==> src/rtl/mul_fsm_pkg.sv <==
// Shared definitions for the iterative shift-add multiply-accumulate engine.
//   state_e    : FSM state encoding (IDLE, CALC, DONE)
//   cnt_width  : bit width of the multiplier-bit counter for a given operand width
package mul_fsm_pkg;

   typedef enum logic [1:0] {
      IDLE = 2'd0,
      CALC = 2'd1,
      DONE = 2'd2
   } state_e;

   // Counter must index every multiplier bit; never narrower than one bit.
   function automatic int unsigned cnt_width(input int unsigned dw);
      return (dw > 1) ? $clog2(dw) : 1;
   endfunction

endpackage

==> src/rtl/mul_fsm.sv <==
// Iterative shift-add multiply-accumulate: product = multiplicand * multiplier + addend,
// one multiplier bit per clock. Fixed latency, data-independent.
// Ports:
//   clk          : clock, rising edge
//   rstn         : synchronous active-low reset
//   en           : request; accepted when en=1 and ready=1
//   ready        : idle and able to accept (registered)
//   multiplicand : operand A, unsigned, sampled at accept
//   multiplier   : operand B, unsigned, sampled at accept
//   addend       : operand C, unsigned, zero-extended, sampled at accept
//   product      : A*B+C, registered, held until the next result
//   vld_out      : one-cycle pulse marking product valid (registered)
module mul_fsm
   import mul_fsm_pkg::*;
#(
   parameter int unsigned DATAWIDTH = 16
) (
   input  logic                   clk,
   input  logic                   rstn,
   input  logic                   en,
   output logic                   ready,
   input  logic [DATAWIDTH-1:0]   multiplicand,
   input  logic [DATAWIDTH-1:0]   multiplier,
   input  logic [DATAWIDTH-1:0]   addend,
   output logic [2*DATAWIDTH-1:0] product,
   output logic                   vld_out
);

   localparam int unsigned PW = 2 * DATAWIDTH;
   localparam int unsigned CW = cnt_width(DATAWIDTH);

   state_e               state_q, state_d;
   logic [DATAWIDTH-1:0] a_q, a_d;
   logic [DATAWIDTH-1:0] b_q, b_d;
   logic [PW-1:0]        acc_q, acc_d;
   logic [PW-1:0]        product_q, product_d;
   logic [CW-1:0]        cnt_q, cnt_d;
   logic                 ready_q, ready_d;
   logic                 vld_q, vld_d;
   logic [PW-1:0]        acc_step;
   logic                 last_bit;

   // One partial-product step: add the shifted multiplicand when the current multiplier bit is set.
   always_comb begin
      acc_step = acc_q;
      if (b_q[cnt_q]) begin
         acc_step = acc_q + (PW'(a_q) << cnt_q);
      end
   end

   assign last_bit = (cnt_q == CW'(DATAWIDTH - 1));

   // Next-state, datapath and output decode.
   always_comb begin
      state_d   = state_q;
      a_d       = a_q;
      b_d       = b_q;
      acc_d     = acc_q;
      cnt_d     = cnt_q;
      product_d = product_q;

      case (state_q)
         IDLE: begin
            if (en) begin
               state_d = CALC;
               a_d     = multiplicand;
               b_d     = multiplier;
               acc_d   = PW'(addend);
               cnt_d   = '0;
            end
         end
         CALC: begin
            acc_d = acc_step;
            cnt_d = cnt_q + CW'(1);
            if (last_bit) begin
               // Final step result goes straight to the output register.
               state_d   = DONE;
               product_d = acc_step;
            end
         end
         DONE: begin
            state_d = IDLE;
         end
         default: begin
            state_d = IDLE;
         end
      endcase

      // Handshake outputs are registered from the next state.
      ready_d = (state_d == IDLE);
      vld_d   = (state_d == DONE);
   end

   // State and datapath registers.
   always_ff @(posedge clk) begin
      if (!rstn) begin
         state_q   <= IDLE;
         a_q       <= '0;
         b_q       <= '0;
         acc_q     <= '0;
         cnt_q     <= '0;
         product_q <= '0;
         ready_q   <= 1'b1;
         vld_q     <= 1'b0;
      end else begin
         state_q   <= state_d;
         a_q       <= a_d;
         b_q       <= b_d;
         acc_q     <= acc_d;
         cnt_q     <= cnt_d;
         product_q <= product_d;
         ready_q   <= ready_d;
         vld_q     <= vld_d;
      end
   end

   assign ready   = ready_q;
   assign vld_out = vld_q;
   assign product = product_q;

endmodule
==> config.mk <==
export PLATFORM = ihp-sg13g2
export DESIGN_NAME = mul_fsm
export DESIGN_NICKNAME = d
export VERILOG_FILES = /design/src/rtl/mul_fsm_pkg.sv /design/src/rtl/mul_fsm.sv
export SDC_FILE = /design/constraint.sdc
export NUM_CORES = 1
export LEC_CHECK = 0
export BUFFER_PORTS_ARGS = -buffer_cell sg13g2_buf_4
export CAP_MARGIN = 15
export CORE_ASPECT_RATIO = 0.6
export CORE_MARGIN = 30
export CORE_UTILIZATION = 62
export CTS_CLUSTER_SIZE = 8
export DETAILED_ROUTE_END_ITERATION = 10
export PLACE_DENSITY_LB_ADDON = 0.08
export SKIP_LAST_GASP = 1
export SLEW_MARGIN = 20
export SYNTH_ARGS = -nofsm -noshare
export SYNTH_HDL_FRONTEND = slang
export SYNTH_SLANG_ARGS = --single-unit
==> constraint.sdc <==
create_clock -name clk -period 3.44 [get_ports clk]
set_input_delay 0.344 -clock clk [delete_from_list [all_inputs] [get_ports clk]]
set_output_delay 0.344 -clock clk [all_outputs]
set_load 0.01 [all_outputs]
# Word-level counts from Yosys, hierarchy flattened
# Cells that the tools add are included.
# op_classes
order_cmp,1
reduce_logical,6
n_addsub,2
n_mux,10
n_shift,1
n_eq_ne,4
# op_table
op,count
$mux W32,2
$pmux W32 S2,1
$add A32 B32 Y32,1
$shl A16 B4 Y32,1
$pmux W4 S2,1
$reduce_and A2 Y1,3
$lt A4 B5 Y1 const B,1
$add A4 B1 Y4 const B,1
$bmux W1 S4,1
$eq A4 B4 Y1 const B,1
$logic_not A2 Y1,2
$mux W2,2
$mux W4,1
$pmux W2 S2,1
$eq A2 B1 Y1 const B,1
$eq A2 B2 Y1 const B,1
$ne A2 B2 Y1 const B,1
$reduce_bool A2 Y1,1
$mux W1,1
# word_totals
inputBits,51
out_inout_bits,34
ff_bits,104

# Logic depth before layout (Yosys ltp)
# logic_depth
depth_word,4
ltp_mapped,19
ltp_nobuf,13

# Worst setup path before layout
# OpenSTA, ideal clock, no wires.
# synth_path
path_type,register -> register
start,reg cnt_q[1]
end,reg acc_q[21]
setup_slack_ns,0.965
n_path_buf,5
path_stages_with_launch,18
arrival_ns,2.356
setup_time_ns,0.119
required_ns,3.321
period_less_slack_ns,2.475
cell_sequence,dfrbpq_1 -> buf_16 -> buf_16 -> buf_4 -> buf_4 -> mux4_1 -> mux2_1 -> buf_2 -> xnor2_1 -> nor4_1 -> nand4_1 -> a221oi_1 -> o21ai_1 -> and2_1 -> o21ai_1 -> mux2_2 -> a21o_1 -> a21o_1
# synth_via
elab_chain_len,4
# synth_rtl
item,line_no,rtl
from (decl),mul_fsm.sv:37,"logic [CW-1:0] cnt_q, cnt_d;"
from (signal assigned),mul_fsm.sv:110,cnt_q <= cnt_d;
$shl A16 B4 Y32 or $bmux W1 S4 (tied branches),"mul_fsm.sv:47, mul_fsm.sv:46",
$add A32 B32 Y32 or $mux W1 (tied branches),"mul_fsm.sv:47, mul_fsm.sv:46",
$mux W32 (*),mul_fsm.sv:46,if (b_q[cnt_q]) begin
$pmux W32 S2 (*),mul_fsm.sv:62,case (state_q)
to (signal assigned),mul_fsm.sv:100,acc_q <= '0;
to (signal assigned),mul_fsm.sv:109,acc_q <= acc_d;
to (decl),mul_fsm.sv:35,"logic [PW-1:0] acc_q, acc_d;"
# Every way passes the cells marked *; elsewhere a longest branch is shown, timed or not. The select of a mux whose other input is x is not followed.
# A chain may end at the register's enable or synchronous reset.

# Worst setup path after layout
# layout_path
start,reg cnt_q[2]
end,reg product_q[30] (netlist: product[30])
# layout_via
elab_chain_len,3
# layout_rtl
item,line_no,rtl
$shl A16 B4 Y32 or $bmux W1 S4 (tied branches),"mul_fsm.sv:47, mul_fsm.sv:46",
$add A32 B32 Y32 or $mux W1 (tied branches),"mul_fsm.sv:47, mul_fsm.sv:46",
$mux W32,mul_fsm.sv:46,
to (signal assigned),mul_fsm.sv:111,product_q <= product_d;
to (decl),mul_fsm.sv:36,"logic [PW-1:0] product_q, product_d;"
# Parallel ways exist; a longest one is shown, timed or not. The select of a mux whose other input is x is not followed.

==> impl_metrics.env <==
export IMPL_status="finished, violations left"
export IMPL_violations="max-fanout violations"
export IMPL_routed_wl_metal4_um=1120
export IMPL_diodes=0
export IMPL_grtUsagemetal3=0.184
export IMPL_drt_pass1_iter_count=5
export IMPL_chipWidth_um=266
export IMPL_power_switching_mw=0.605
export IMPL_clk_pin_slew_worst_paths_ns=0.03
export IMPL_drtIter0Drc=427
export IMPL_cap_violations=0
export IMPL_syn_cell_area_um2=15700
export IMPL_worstPathArrival_ns=3.45
export IMPL_io_buffers=84
export IMPL_rows=32
export IMPL_yosys_warnings=1
export IMPL_yosysMostFrequentCell="a21oi_1"
export IMPL_avgSynthCellArea_um2=13.9
export IMPL_drv_slew=0
export IMPL_wl_um=36400
export IMPL_synthXorXnorAreaFrac=0.0415
export IMPL_area_growth_pct=14.6
export IMPL_final_hold_violation_count=0
export IMPL_tapCellCount=0
export IMPL_vias=8563
export IMPL_synth_area_mux_share=0.0818
export IMPL_clock_sinks=103
export IMPL_cts_resized=0
export IMPL_cts_hold_buffers_added=0
export IMPL_final_setup_viol_count=0
export IMPL_drc=0
export IMPL_wl_per_cell_um=27.5
export IMPL_whs_ns=0.212
export IMPL_synth_top_cell_by_area="dfrbpq_1"
export IMPL_critPathKind="flip-flop to flip-flop"
export IMPL_hp_class="input pin to flip-flop"
export IMPL_cts_buffer_depth=2
export IMPL_synthDistinctLibCells=44
export IMPL_post_dp_hpwl_um=29200
export IMPL_power_leakage_nw=528
export IMPL_max_slew_margin=0.694
export IMPL_rsz0062_at_grt="false"
export IMPL_cts_root_buf="buf_8"
export IMPL_htreeDepth=4
export IMPL_dieArea_um2=48700
export IMPL_grtUsagemetal4=0.00107
export IMPL_fin_worst_skew_ns=0.00489
export IMPL_yosysTopAreaCellShare=0.321
export IMPL_ys_ff_latch=103
export IMPL_power_density_nw_per_um2=173
export IMPL_power_frac_clock=0.346
export IMPL_worst_slew_pin_slew_ns=0.768
export IMPL_clock_fmax_ghz=0.306
export IMPL_cts_setup_buffers=0
export IMPL_grt_pass1_vias=8522
export IMPL_grt_use_metal2=0.210
export IMPL_fin_util=0.727
export IMPL_gp_congestion=0.534
export IMPL_synth_compound_area_frac=0.195
export IMPL_nNetsFinal=1368
export IMPL_drive_gt1_frac=0.0967
export IMPL_core_um2=24800
export IMPL_cts_tree="done"
export IMPL_combPwrFrac=0.109
export IMPL_grt_max_degree=17
export IMPL_synth_comb_area_leader="simple AND/OR/NAND/NOR gates"
export IMPL_cts_made_buffers=17
export IMPL_cellInternalPower_mw=2.52
export IMPL_path_max_fanout=8
export IMPL_crit_required_ns=3.62
export IMPL_synthFlopType="dfrbpq_1"
export IMPL_ant_nets=0
export IMPL_clk_latency_ns=0.30
export IMPL_dieHeight_um=183
export IMPL_grt_usage=0.0983
export IMPL_synth_area_top_cells="dfrbpq_1 (32%), a21oi_1 (6.5%), o21ai_1 (5.3%)"
export IMPL_seq_area_frac_synth=0.321
export IMPL_globalRouteOverflowTotal=0
export IMPL_initial_utilization=0.635
export IMPL_busiest_layer="Metal2"
export IMPL_startpoint_type="flip-flop"
export IMPL_antenna_found_initial=0
export IMPL_drv_fanout=1
export IMPL_grt_pass1_wl_um=56200
export IMPL_tns_ns=0
export IMPL_io_pins=85
export IMPL_pwr_share_seq=0.545
export IMPL_drt_metal2_wl_um=16500
export IMPL_min_period_ns=3.27
export IMPL_synth_simple_gate_area_frac=0.273
export IMPL_post_route_period_util=0.951
export IMPL_vias_per_cell=6.47
export IMPL_synth_common_cells="a21oi_1 (113), dfrbpq_1 (103), nand2_1 (102)"
export IMPL_netlist_instances=1130
export IMPL_cp_end_kind="flip-flop"
export IMPL_swShare=0.194
export IMPL_wl_metal3_um=18800
export IMPL_irDropWorstVdd_mv=2.61
registers in the layout (all words and copies together), names as in the netlist:
signal / count
acc_q: 32
product: 32
state_q: 2
ready: 1
cnt_q: 4
b_q: 16
a_q: 16
metal layers:
layer	vias up	share of wire
Metal1	4335	-
Metal3	242	0.52
Metal4	8	0.031
Metal2	3978	0.45
Metal5	-	0.0017
critical path, cell delays in order, from the launching register on:
cell and delay (ns):
dfrbpq_1 0.22, buf_1 0.23, buf_1 0.21, mux2_1 0.23
mux4_1 0.30, nand3_1 0.11, nand4_1 0.18, nor4_1 0.23
nand3_1 0.22, or2_1 0.15, o21ai_1 0.27, and2_1 0.24
a21oi_1 0.08, nor4_2 0.24, mux2_1 0.21, nand3_1 0.04
power groups by stage:
stage / registers [mW] / clock network, mW / logic [mW]
6_report: 1.70 / 1.08 / 0.341
5_1_grt: 1.70 / 1.14 / 0.368
4_1_cts: 1.70 / 1.10 / 0.332
3_5_place_dp: 1.72 / 0 / 0.329
3_3_place_gp: 1.71 / 0 / 0.325
2_1_floorplan: 1.69 / 0 / 0.257
per-stage QoR:
| step | worst slack (ns) | std cells | area, um^2 | power [mW] |
|---|---|---|---|---|
| after global routing | 0.0346 | 1324 | 18000 | 3.21 |
| after floorplan | 0.965 | 1232 | 16500 | 1.95 |
| final | 0.168 | 1324 | 18000 | 3.13 |
| after CTS | 0.288 | 1322 | 18000 | 3.13 |
| after global placement | 0.367 | 1296 | 17200 | 2.04 |
| after detailed placement | 0.327 | 1296 | 17200 | 2.04 |
area by class of cell:
type | instances | area [um^2]
Clock inverter | 9 | 49.0
Fill cell | 1180 | 6760
Tie cell | 103 | 748
Sequential cell | 103 | 5050
Multi-Input combinational cell | 877 | 9300
Clock buffer | 17 | 749
Inverter | 33 | 192
Timing Repair Buffer | 182 | 1950
worst paths after layout:
path / startpoint / to / slack [ns] / depth (start not counted)
worst max-delay path: cnt_q[2] / product[30] / 0.17 / 15
worst min-delay path: multiplier[11] / b_q[11] / 0.21 / 3
worst min register to register: product[0] / product[0] / 0.30 / 2
worst max register to register: cnt_q[2] / product[30] / 0.17 / 15
kinds of logic after synthesis:
| family | after synthesis |
|---|---|
| compound gates | 299 |
| xor+xnor | 45 |
| buf+inv | 149 |
| flops | 103 |
| mux | 52 |
| other cells | 1 |
| simple gates | 481 |
layout by cell type (no fill, tap or decap), types with 27 or more instances in the layout:
| master | synthesis | layout |
|---|---|---|
| a21o_1 | 37 | 37 |
| a21oi_1 | 113 | 113 |
| a221oi_1 | 30 | 30 |
| and2_1 | 47 | 47 |
| buf_1 | 78 | 94 |
| buf_4 | 11 | 86 |
| dfrbpq_1 | 103 | 103 |
| inv_1 | 30 | 39 |
| mux2_1 | 33 | 33 |
| nand2_1 | 102 | 102 |
| nand2b_1 | 47 | 47 |
| nand3_1 | 59 | 59 |
| nor2_1 | 83 | 83 |
| nor3_1 | 27 | 27 |
| o21ai_1 | 92 | 92 |
| tiehi | 1 | 103 |
| xnor2_1 | 35 | 35 |
Power figures use the tool's default switching activity.
